--- src/rtl/shift_pkg.sv ---
// Shared types and default widths for the execute-stage shift arbiter.
package shift_pkg;

    localparam int unsigned SHIFT_DATA_W  = 32;
    localparam int unsigned SHIFT_SHAMT_W = 5;

    typedef enum logic [1:0] {
        SH_SRL = 2'b00,
        SH_SRA = 2'b01,
        SH_SLL = 2'b10,
        SH_RSV = 2'b11
    } shift_op_e;

    typedef enum logic [1:0] {
        IDLE = 2'b00,
        EXEC = 2'b01,
        RESP = 2'b10
    } state_e;

endpackage

--- src/rtl/shift_core.sv ---
// Combinational barrel shifter; output is forced to zero unless execute_i is high.
module shift_core
    import shift_pkg::*;
#(
    parameter int unsigned DATA_W  = SHIFT_DATA_W,
    parameter int unsigned SHAMT_W = SHIFT_SHAMT_W
) (
    input  logic [DATA_W-1:0]  data_i,
    input  logic [SHAMT_W-1:0] shamt_i,
    input  shift_op_e          op_i,
    input  logic               execute_i,
    output logic [DATA_W-1:0]  result_o,
    output logic               err_o
);

    always_comb begin
        result_o = '0;
        err_o    = 1'b0;
        if (execute_i) begin
            unique case (op_i)
                SH_SLL:  result_o = data_i << shamt_i;
                SH_SRL:  result_o = data_i >> shamt_i;
                SH_SRA:  result_o = DATA_W'($signed(data_i) >>> shamt_i);
                default: err_o = 1'b1;
            endcase
        end
    end

endmodule

--- src/rtl/shift_arbiter.sv ---
// Two-port request arbiter and IDLE/EXEC/RESP sequencer around shift_core.
// Define SHIFT_ARB_RR_EN for round-robin tie breaking; otherwise port 0 wins ties.
module shift_arbiter
    import shift_pkg::*;
#(
    parameter int unsigned DATA_W  = SHIFT_DATA_W,
    parameter int unsigned SHAMT_W = SHIFT_SHAMT_W
) (
    input  logic               clk,
    input  logic               rst_n,

    input  logic               req0_valid,
    output logic               req0_ready,
    input  logic [1:0]         req0_op,
    input  logic [SHAMT_W-1:0] req0_shamt,
    input  logic [DATA_W-1:0]  req0_data,

    input  logic               req1_valid,
    output logic               req1_ready,
    input  logic [1:0]         req1_op,
    input  logic [SHAMT_W-1:0] req1_shamt,
    input  logic [DATA_W-1:0]  req1_data,

    output logic               rsp_valid,
    input  logic               rsp_ready,
    output logic               rsp_id,
    output logic [DATA_W-1:0]  rsp_data,
    output logic               rsp_err
);

    state_e              state_q, state_d;
    shift_op_e           op_q, op_d;
    logic [SHAMT_W-1:0]  shamt_q, shamt_d;
    logic [DATA_W-1:0]   data_q, data_d;
    logic                id_q, id_d;
    logic [DATA_W-1:0]   rsp_data_q, rsp_data_d;
    logic                rsp_err_q, rsp_err_d;
    logic                rsp_id_q, rsp_id_d;

    logic                prefer0_c;
    logic                grant0_c;
    logic                grant1_c;
    logic                execute_c;
    logic [DATA_W-1:0]   core_result;
    logic                core_err;

`ifdef SHIFT_ARB_RR_EN
    logic last_grant_q, last_grant_d;

    // last_grant == 1 means port 1 was served last, so port 0 wins the next tie
    assign prefer0_c = last_grant_q;

    always_comb begin
        last_grant_d = last_grant_q;
        if ((state_q == IDLE) && (grant0_c || grant1_c)) begin
            last_grant_d = grant1_c;
        end
    end

    always_ff @(posedge clk or negedge rst_n) begin
        if (!rst_n) begin
            last_grant_q <= 1'b1;
        end else begin
            last_grant_q <= last_grant_d;
        end
    end
`else
    assign prefer0_c = 1'b1;
`endif

    assign grant0_c = req0_valid && (!req1_valid || prefer0_c);
    assign grant1_c = req1_valid && !grant0_c;

    shift_core #(
        .DATA_W  (DATA_W),
        .SHAMT_W (SHAMT_W)
    ) u_core (
        .data_i    (data_q),
        .shamt_i   (shamt_q),
        .op_i      (op_q),
        .execute_i (execute_c),
        .result_o  (core_result),
        .err_o     (core_err)
    );

    // Next-state, grant and register-load decisions
    always_comb begin
        state_d    = state_q;
        op_d       = op_q;
        shamt_d    = shamt_q;
        data_d     = data_q;
        id_d       = id_q;
        rsp_data_d = rsp_data_q;
        rsp_err_d  = rsp_err_q;
        rsp_id_d   = rsp_id_q;
        req0_ready = 1'b0;
        req1_ready = 1'b0;
        execute_c  = 1'b0;

        unique case (state_q)
            IDLE: begin
                if (grant0_c || grant1_c) begin
                    req0_ready = grant0_c;
                    req1_ready = grant1_c;
                    id_d       = grant1_c;
                    op_d       = shift_op_e'(grant1_c ? req1_op : req0_op);
                    shamt_d    = grant1_c ? req1_shamt : req0_shamt;
                    data_d     = grant1_c ? req1_data : req0_data;
                    state_d    = EXEC;
                end
            end
            EXEC: begin
                execute_c  = 1'b1;
                rsp_data_d = core_result;
                rsp_err_d  = core_err;
                rsp_id_d   = id_q;
                state_d    = RESP;
            end
            RESP: begin
                if (rsp_ready) begin
                    state_d = IDLE;
                end
            end
            default: state_d = IDLE;
        endcase
    end

    always_ff @(posedge clk or negedge rst_n) begin
        if (!rst_n) begin
            state_q    <= IDLE;
            op_q       <= SH_SRL;
            shamt_q    <= '0;
            data_q     <= '0;
            id_q       <= 1'b0;
            rsp_data_q <= '0;
            rsp_err_q  <= 1'b0;
            rsp_id_q   <= 1'b0;
        end else begin
            state_q    <= state_d;
            op_q       <= op_d;
            shamt_q    <= shamt_d;
            data_q     <= data_d;
            id_q       <= id_d;
            rsp_data_q <= rsp_data_d;
            rsp_err_q  <= rsp_err_d;
            rsp_id_q   <= rsp_id_d;
        end
    end

    assign rsp_valid = (state_q == RESP);
    assign rsp_id    = rsp_id_q;
    assign rsp_data  = rsp_data_q;
    assign rsp_err   = rsp_err_q;

endmodule

--- config.mk ---
export PLATFORM = asap7
export DESIGN_NAME = shift_arbiter
export DESIGN_NICKNAME = d
export VERILOG_FILES = /design/src/rtl/shift_pkg.sv /design/src/rtl/shift_core.sv /design/src/rtl/shift_arbiter.sv
export SDC_FILE = /design/constraint.sdc
export NUM_CORES = 1
export LEC_CHECK = 0
export BUFFER_PORTS_ARGS = -buffer_cell BUFx2_ASAP7_75t_R
export CORE_MARGIN = 1
export CORE_UTILIZATION = 55
export CORNER = BC
export CTS_BUF_LIST = BUFx4_ASAP7_75t_R
export DETAILED_ROUTE_END_ITERATION = 7
export PLACE_DENSITY = 0.78
export RECOVER_POWER = 25
export SKIP_CTS_REPAIR_TIMING = 1
export SLEW_MARGIN = 25
export SYNTH_ARGS = -nofsm -noshare
export SYNTH_HDL_FRONTEND = slang
export SYNTH_SLANG_ARGS = --single-unit
--- constraint.sdc ---
# times in ps, capacitances in fF
create_clock -name clk -period 740 [get_ports clk]
set_input_delay 148 -clock clk [delete_from_list [all_inputs] [get_ports clk]]
set_output_delay 148 -clock clk [all_outputs]
set_load 5 [all_outputs]
# Word level (Yosys, flattened, before mapping)
# Index checks and enable logic that the tools add are counted.
# W data, S select, Z words.
[classes]
add_sub_neg = 0
n_mul = 0
div = 0
order_cmp = 0
n_eq_ne = 6
n_shift = 3
n_mux = 15
bitwise_logic = 0
n_reduce_logical = 8
[ops]
columns = ["operator", "n"]
rows = [
  ["$pmux W32 S3", 1],
  ["$mux W32", 2],
  ["$shl A32 B5 Y32", 1],
  ["$shr A32 B5 Y32", 1],
  ["$sshr A32 B5 Y32", 1],
  ["$mux W1", 7],
  ["$mux W2", 3],
  ["$pmux W2 S3", 1],
  ["$mux W5", 1],
  ["$eq A2 B1 Y1 const B", 2],
  ["$eq A2 B2 Y1 const B", 2],
  ["$logic_not A2 Y1", 2],
  ["$reduce_and A2 Y1", 2],
  ["$reduce_or A3 Y1", 1],
  ["$ne A2 B1 Y1 const B", 1],
  ["$ne A2 B2 Y1 const B", 1],
  ["$logic_and A1 B1 Y1", 1],
  ["$logic_not A1 Y1", 1],
  ["$logic_or A1 B1 Y1", 1],
]
[totals]
ff_bits = 76
latchBits = 0
ram_bits = 0
romBits = 0
inputBits = 83
out_inout_bits = 37
elab_cells = 40
mem_count = 0

# Depth between registers and ports, before layout
# Gate-level depths: netlist of run 1.
[depth]
word_depth = 5
depth_mapped = 9
ltp_nobuf = 7

# Modules after synthesis
# A second synthesis of run 1 with hierarchy kept.
[hier_totals]
hier_cells = 1087
area_unflattened_um2 = 130.578
[modules_own_cells]
columns = ["mod", "n_inst", "cells_each", "area_each_um2", "seq_area_each_um2"]
rows = [
  ["shift_core", 1, 663, 69.313, 0.000],
  ["shift_arbiter", 1, 424, 61.265, 28.810],
]

# Worst setup path before layout of run 1
# OpenSTA, ideal clock, no wires.
[synth_path]
path_type = "input -> output"
from = "in req1_valid"
to = "out req1_ready"
arrival_ps = 222.5
slack_ps = 369.5
path_stages = 3
cell_sequence = "BUFx2 -> BUFx2 -> AND3x1"
[synth_via]
elab_chain_cells = 4
[synth_rtl]
columns = ["element", "line_no", "source"]
rows = [
  ["start, declared", "shift_arbiter.sv:18", "input logic req1_valid,"],
  ["$logic_and A1 B1 Y1 (*)", "shift_arbiter.sv:72", "assign grant1_c = req1_valid && !grant0_c;"],
  ["$logic_or A1 B1 Y1", "shift_arbiter.sv:102", "if (grant0_c || grant1_c) begin"],
  ["$mux W1 (*)", "shift_arbiter.sv:102", ""],
  ["$mux W1 (*)", "shift_arbiter.sv:100", "unique case (state_q)"],
  ["end, declared", "shift_arbiter.sv:19", "output logic req1_ready,"],
]
# Every way passes the cells marked *; elsewhere a longest branch is shown, timed or not.

# Worst setup path after layout of run 1
[layout_path]
from = "in req0_valid"
to = "out req1_ready"
[layout_via]
elab_chain_cells = 5
[layout_rtl]
columns = ["element", "line_no", "source"]
rows = [
  ["start, declared", "shift_arbiter.sv:12", "input logic req0_valid,"],
  ["$logic_not A1 Y1", "shift_arbiter.sv:72", ""],
  ["$logic_and A1 B1 Y1", "shift_arbiter.sv:72", ""],
  ["$logic_or A1 B1 Y1", "shift_arbiter.sv:102", ""],
  ["$mux W1 (*)", "shift_arbiter.sv:102", ""],
  ["$mux W1 (*)", "shift_arbiter.sv:100", ""],
]
# Marks and branches as above.

==> impl_metrics.json, run 1 <==
{
  "wire_length_of_the_first_global_routing_pass_um": 4620,
  "cp_slowest_stage_delay_ps": 37,
  "wl_m3_um": 1430,
  "syn_to_final_growth_pct": 8.34,
  "most-common-layout-cells": "120 x BUFx2_ASAP7_75t_R, 116 x AO21x1_ASAP7_75t_R, 112 x OA211x2_ASAP7_75t_R",
  "layout_commonest_cell": "BUFx2_ASAP7_75t_R",
  "mappedNetlistArea_sq_um": 117,
  "ctsRootBufferMaster": "BUFx4_ASAP7_75t_R",
  "fin_skew_ps": 3.98,
  "crit_required_ps": 592,
  "setup_total_negative_slack_ps": 0,
  "timing.final.crit_period_ps": 424,
  "netlist_instances": 988,
  "grt_start_max_net_pins": 104,
  "whs_path_depth": 1,
  "post_route_fraction_of_the_period_consumed_by_the_critical_path_pct": 57.3,
  "num-fill-cells": 1259,
  "worst-endpoint-arrival_ps": 276,
  "sink_count_of_the_clock_tree": 76,
  "overflow": 0,
  "cp_max_fo": 31,
  "relSlewSlack_pct": 29.6,
  "gp_congestion": 0.659,
  "starting_utilization_of_the_core_area_pct": 56.3,
  "net_load_switching_power_uw": 1030,
  "clk_latency_ps": 49,
  "std_cell_rows": 53,
  "power-per-cell-area_nw_per_um2": 16900,
  "cts_tree": "built",
  "worst_pin_slew_ps": 225,
  "share_comb_of_total_power_pct": 77.6,
  "sw_frac_of_total_pct": 48.3,
  "synthDominantAreaCellType": "DFFASRHQNx1_ASAP7_75t_R",
  "ff2ff_path_depth": 8,
  "setup.worst_path.class": "in -> out",
  "dieHeight_um": 16.6,
  "coreArea_sq_um": 208,
  "cts-buffers-inserted": 9,
  "clockPowerShare_pct": 4.1,
  "cpMostUsedCell": "BUFx2_ASAP7_75t_R",
  "clock_tree.htree_level_count": 3,
  "intPower_uw": 1110,
  "detailedPlacementHpwl_um": 2270,
  "die_w_um": 16.6,
  "floorplan.die_area_sq_um": 275,
  "routedWlPerCell_um": 2.47,
  "post-synth-top-area-fraction_pct": 24.6,
  "pin_count": 120,
  "setup.worst_path.start_class": "input port",
  "finalHoldViolCount": 0,
  "seq_power_share_pct": 18.2,
  "fmaxAchievable_mhz": 2360,
  "worst_ir_drop_vdd_mv": 5.50,
  "cts_buffer_depth": 2,
  "synthTopCellsByArea": "DFFASRHQNx1_ASAP7_75t_R 25%, OA211x2_ASAP7_75t_R 11%, AO21x1_ASAP7_75t_R 8.7%",
  "share_of_cells_above_drive_strength_1_pct": 41.2,
  "finish.net_count": 1190,
  "postSynthAreaPerCell_sq_um": 0.118,
  "cts.reportedPaths.clkPinSlew_ps": 20,
  "slowest_stage": "BUFx3_ASAP7_75t_R",
  "slew_viol_final": 0,
  "drt-vias-per-instance": 8.43,
  "maxCapViolations": 0,
  "seq_area_frac_synth_pct": 24.6,
  "holdCritPathClass": "reg -> reg",
  "cpLargestDelayFamily": "buffers and inverters",
  "antenna_cells_inserted": 0,
  "setup_viol_count_final": 0,
  "postRouteAntennaNets": 0,
  "setup.worst_path.end_class": "primary output",
  "wirelength_m2_um": 1030,
  "remaining_drc_errors": 0,
  "postRouteWirelength_um": 3010,
  "drt_iter0_markers": 428,
  "outcome": "finished, final reports clean",
  "gr-usage-all-layers_pct": 12.9,
  "port_buffers": 119,
  "rsz0062_at_grt": "no",
  "wl_m4_um": 463,
  "timing.critical_path.depth": 5,
  "yosys_register_bits": 76,
  "finish.utilization_pct": 61.0,
  "synth_cell_types": 38,
  "grt_pass1_vias": 8862,
  "drt_first_pass_iters": 4,
  "detailroute.via_count": 10300,
  "crit_path_buffers_inverters": 4,
  "yosysWarningCount": 1,
  "static_leakage_uw": 0.0689,
  "crit_chain": "BUFx2, INVx1, BUFx3, AND3x1, BUFx2"
}
[through the flow]
stage	power, uW	area (sq um)	setup slack, ps	cells	hold slack (ps)
6_report	2140	127	316	1217	38.9
5_1_grt	2200	127	311	1217	40.1
4_1_cts	2110	127	316	1217	39.0
3_5_place_dp	2020	126	302	1202	38.6
3_3_place_gp	2010	126	305	1202	38.4
2_1_floorplan	1840	120	369	1063	37.2
[area by class of cell]
class	instances	area (sq um)	share of cell area, %
clock buffers	9	0.919	0.724
flip-flops and latches	76	28.8	22.7
tie cells	76	3.32	2.62
multi-input cells	761	78.4	61.8
inverters	55	2.46	1.94
repair buffers	128	9.45	7.45
clock inverters	6	0.408	0.322
well taps	106	3.09	2.44
[state kept, by name (all words and copies together), names as in the netlist]
name	count
data_q	32
id_q	1
op_q	2
rsp_data	32
rsp_err	1
rsp_id	1
shamt_q	5
state_q	2
[power groups by stage]
stage	Combinational [uW]	Sequential, uW	Clock, uW
2_1_floorplan	1480	355	0
3_3_place_gp	1620	391	0
3_5_place_dp	1630	392	0
4_1_cts	1630	387	89.4
5_1_grt	1710	394	93.2
6_report	1660	390	88.7
[metal layers]
| layer | share of wire, % | up-vias | global-route usage (%) |
|---|---|---|---|
| M7 | 0 | - | 0 |
| M6 | 0 | 0 | 0 |
| M5 | 3.0 | 0 | 3.18 |
| M4 | 15 | 82 | 4.00 |
| M3 | 47 | 965 | 24.6 |
| M2 | 34 | 5418 | 31.1 |
| M1 | - | 3799 | - |
[worst reg2reg max path, stage delays in order (launching register included)]
cell	delay (ps)
DFFASRHQNx1_ASAP7_75t_R	41
BUFx3_ASAP7_75t_R	43
INVx3_ASAP7_75t_R	93
OA211x2_ASAP7_75t_R	85
OR3x1_ASAP7_75t_R	21
OA211x2_ASAP7_75t_R	27
OR4x1_ASAP7_75t_R	28
OA211x2_ASAP7_75t_R	29
AOI22x1_ASAP7_75t_R	11
[logic make-up (layout without fill, tap and decap cells)]
group	count (synthesis)	in the layout	synth area share (%)
AOI/OAI and AO/OA	448	448	43.3
DFF	76	76	24.6
other	1	76	0.0374
and+or+nand+nor	313	313	23.7
buffers and inverters	150	198	8.41
[cells in the mapped netlist (all sizes together)]
cell type,n
INV,55
NAND2,69
OR3,68
AO21,117
OA22,11
AO31,1
TIEHI,1
AOI21,23
AO211,5
AO22,15
OR2,43
OR4,10
AOI22,11
AND4,3
OA31,2
OA221,1
AOI221,1
AO221,12
OA33,1
NOR2,21
AND2,38
AOI211,12
DFFASRHQN,76
BUF,95
OAI22,4
OAI21,17
NOR3,2
OA21,96
OA211,112
AO33,1
AND3,59
AO32,6
[final timing paths]
path	from	end	slack, ps
setup / recovery	req0_valid	req1_ready	316
hold / removal	rsp_data[20]$_DFFE_PN0P_	rsp_data[20]$_DFFE_PN0P_	39
setup reg to reg	shamt_q[1]$_DFFE_PN0P_	rsp_data[8]$_DFFE_PN0P_	348
hold reg to reg	rsp_data[20]$_DFFE_PN0P_	rsp_data[20]$_DFFE_PN0P_	39
max in group asynchronous	rst_n	data_q[29]$_DFFE_PN0P_	525
min in group asynchronous	rst_n	rsp_id$_DFFE_PN0P_	113
Power figures use the tool's default switching activity.
==> run 2, diff against run 1 <==
==> constraint.sdc (replaced) <==
# times in ps, capacitances in fF
create_clock -name clk -period 401 [get_ports clk]
set_input_delay 80.2 -clock clk [delete_from_list [all_inputs] [get_ports clk]]
set_output_delay 80.2 -clock clk [all_outputs]
set_load 5 [all_outputs]
==> run 2 against run 1 <==
Against the previous run:
- setup slack got worse by 230 ps
- final cell count increased by 0.99%
- first-iteration DRC count increased by 1.4%
- clock-buffer cell count increased by 2
- final area increased by 1.0%
- via count increased by 0.99%
- non-clock buffer count increased by 11
- sequential share of layout area decreased by 0.23 points
- global-route usage increased by 0.088 points
- wire length increased by 1.2%
- die area unchanged
- critical path type is now reg -> reg
- largest power group unchanged
==> impl_metrics.json, run 2 (same netlist as run 1, synthesis figures left out) <==
{
  "slowest_stage": "OA211x2_ASAP7_75t_R",
  "outcome": "finished, final reports clean",
  "maxCapViolations": 0,
  "overflow": 0,
  "sink_count_of_the_clock_tree": 76,
  "coreArea_sq_um": 208,
  "fin_hold_ws_ps": 38.6,
  "dieHeight_um": 16.6,
  "crit_path_buffers_inverters": 2,
  "static_leakage_uw": 0.0701,
  "holdCritStartpoint": "rsp_data[20]$_DFFE_PN0P_",
  "most-common-layout-cells": "120 x BUFx2_ASAP7_75t_R, 116 x AO21x1_ASAP7_75t_R, 112 x OA211x2_ASAP7_75t_R",
  "rsz0062_at_grt": "no",
  "drt-vias-per-instance": 8.43,
  "finish.net_count": 1201,
  "multi_input_comb_area_sq_um": 78.4,
  "ctsRootBufferMaster": "BUFx4_ASAP7_75t_R",
  "cpMostUsedCell": "OA211x2_ASAP7_75t_R",
  "wire_length_of_the_first_global_routing_pass_um": 4640,
  "clk_latency_ps": 49,
  "cts.reportedPaths.clkPinSlew_ps": 20,
  "num-fill-cells": 1214,
  "cts-buffers-inserted": 9,
  "layout_commonest_cell": "BUFx2_ASAP7_75t_R",
  "postRouteAntennaNets": 0,
  "floorplan.die_area_sq_um": 275,
  "cp_slowest_stage_delay_ps": 60,
  "slew_viol_final": 0,
  "worst-endpoint-arrival_ps": 349,
  "crit_start": "shamt_q[0]$_DFFE_PN0P_",
  "setup.worst_path.end_class": "flop",
  "regArea_sq_um": 28.8,
  "drt_iter0_markers": 434,
  "cts_tree": "built",
  "setup.worst_path.class": "reg -> reg",
  "setup_viol_count_final": 0,
  "timing.final.crit_period_ps": 315,
  "cp_max_fo": 55,
  "worst_pin_slew_ps": 166,
  "crit_chain": "BUFx3, INVx2, OA211x2, OR3x1, OA211x2, OR4x1, OA211x2, AOI22x1",
  "worst_ir_drop_vdd_mv": 8.09,
  "power-per-cell-area_nw_per_um2": 30900,
  "share_of_cells_above_drive_strength_1_pct": 41.9,
  "r2r-start": "shamt_q[0]$_DFFE_PN0P_",
  "die_w_um": 16.6,
  "detailroute.via_count": 10400,
  "post_route_fraction_of_the_period_consumed_by_the_critical_path_pct": 78.6,
  "cpLargestDelayFamily": "compound AO/OA/AOI/OAI gates",
  "holdCritPathClass": "reg -> reg",
  "drt_first_pass_iters": 4,
  "crit_required_ps": 435,
  "syn_to_final_growth_pct": 9.44,
  "relSlewSlack_pct": 48.2,
  "fmaxAchievable_mhz": 3170,
  "setup_total_negative_slack_ps": 0,
  "antenna_cells_inserted": 0,
  "gp_congestion": 0.635,
  "gr-usage-all-layers_pct": 12.9,
  "postRouteWirelength_um": 3050,
  "routedWlPerCell_um": 2.48,
  "cts_buffer_depth": 2,
  "remaining_drc_errors": 0,
  "finalHoldViolCount": 0,
  "grt_start_max_net_pins": 80,
  "fin_skew_ps": 3.21,
  "setup.worst_path.start_class": "flop",
  "detailedPlacementHpwl_um": 2300,
  "std_cell_rows": 53,
  "grt_pass1_vias": 8787,
  "starting_utilization_of_the_core_area_pct": 56.3,
  "port_buffers": 119,
  "pin_count": 120,
  "clock_tree.htree_level_count": 3
}
[run 2: cell types whose count changed in the layout (fill, tap and decap cells not counted), sizes merged]
| cell | before | now |
|---|---|---|
| INV | 61 | 60 |
| BUF | 137 | 150 |
[run 2: final timing paths]
kind | endpoint | slack, ps | cells past startpoint
min in group asynchronous | rsp_id$_DFFE_PN0P_ | 56 | 1
min reg2reg | rsp_data[20]$_DFFE_PN0P_ | 39 | 1
max in group asynchronous | shamt_q[2]$_DFFE_PN0P_ | 256 | 2
max | rsp_data[8]$_DFFE_PN0P_ | 86 | 8
min | rsp_data[20]$_DFFE_PN0P_ | 39 | 1
max reg2reg | rsp_data[8]$_DFFE_PN0P_ | 86 | 8
[run 2: metrics by stage]
step	utilization [%]	total power (uW)	std cells	worst slack [ps]	instance area (sq um)
3_3_place_gp	61.0	3710	1213	94.5	127
6_report	61.6	3950	1229	85.9	128
4_1_cts	61.7	3900	1229	89.7	128
2_1_floorplan	-	3390	1063	160	120
5_1_grt	61.6	4060	1229	78.8	128
3_5_place_dp	61.0	3730	1213	92.5	127
[run 2: worst register-to-register path: cells and delay by family (launching register included)]
kind                   cells  stage delay, ps
AO/OA/AOI/OAI              4             131
flip-flops                 1              44
AND/OR/NAND/NOR            2              48
buffers and inverters      2              77
[run 2: cell type report]
cell class | count | share of cell area [%]
timing repair buffer | 139 | 8.26
clock buffer | 11 | 0.876
tap | 106 | 2.41
multi-input combinational | 761 | 61.2
tie | 76 | 2.59
clock inverter | 5 | 0.273
sequential | 76 | 22.5
inverter | 55 | 1.92
[run 2: power breakdown]
group	internal (uW)	switching (uW)	leakage (uW)	total [uW]
combinational	1450	1620	0.0599	3070
sequential	519	193	0.00913	711
clock	70.6	104	0.00107	175
total	2040	1920	0.0701	3950
[run 2: routing by layer]
metal / global-route usage, % / routed length, um
M2: 31.2 / 1050
M3: 24.6 / 1430
M5: 3.06 / 88
M4: 4.45 / 477
M6: 0 / 0
M7: 0 / 0
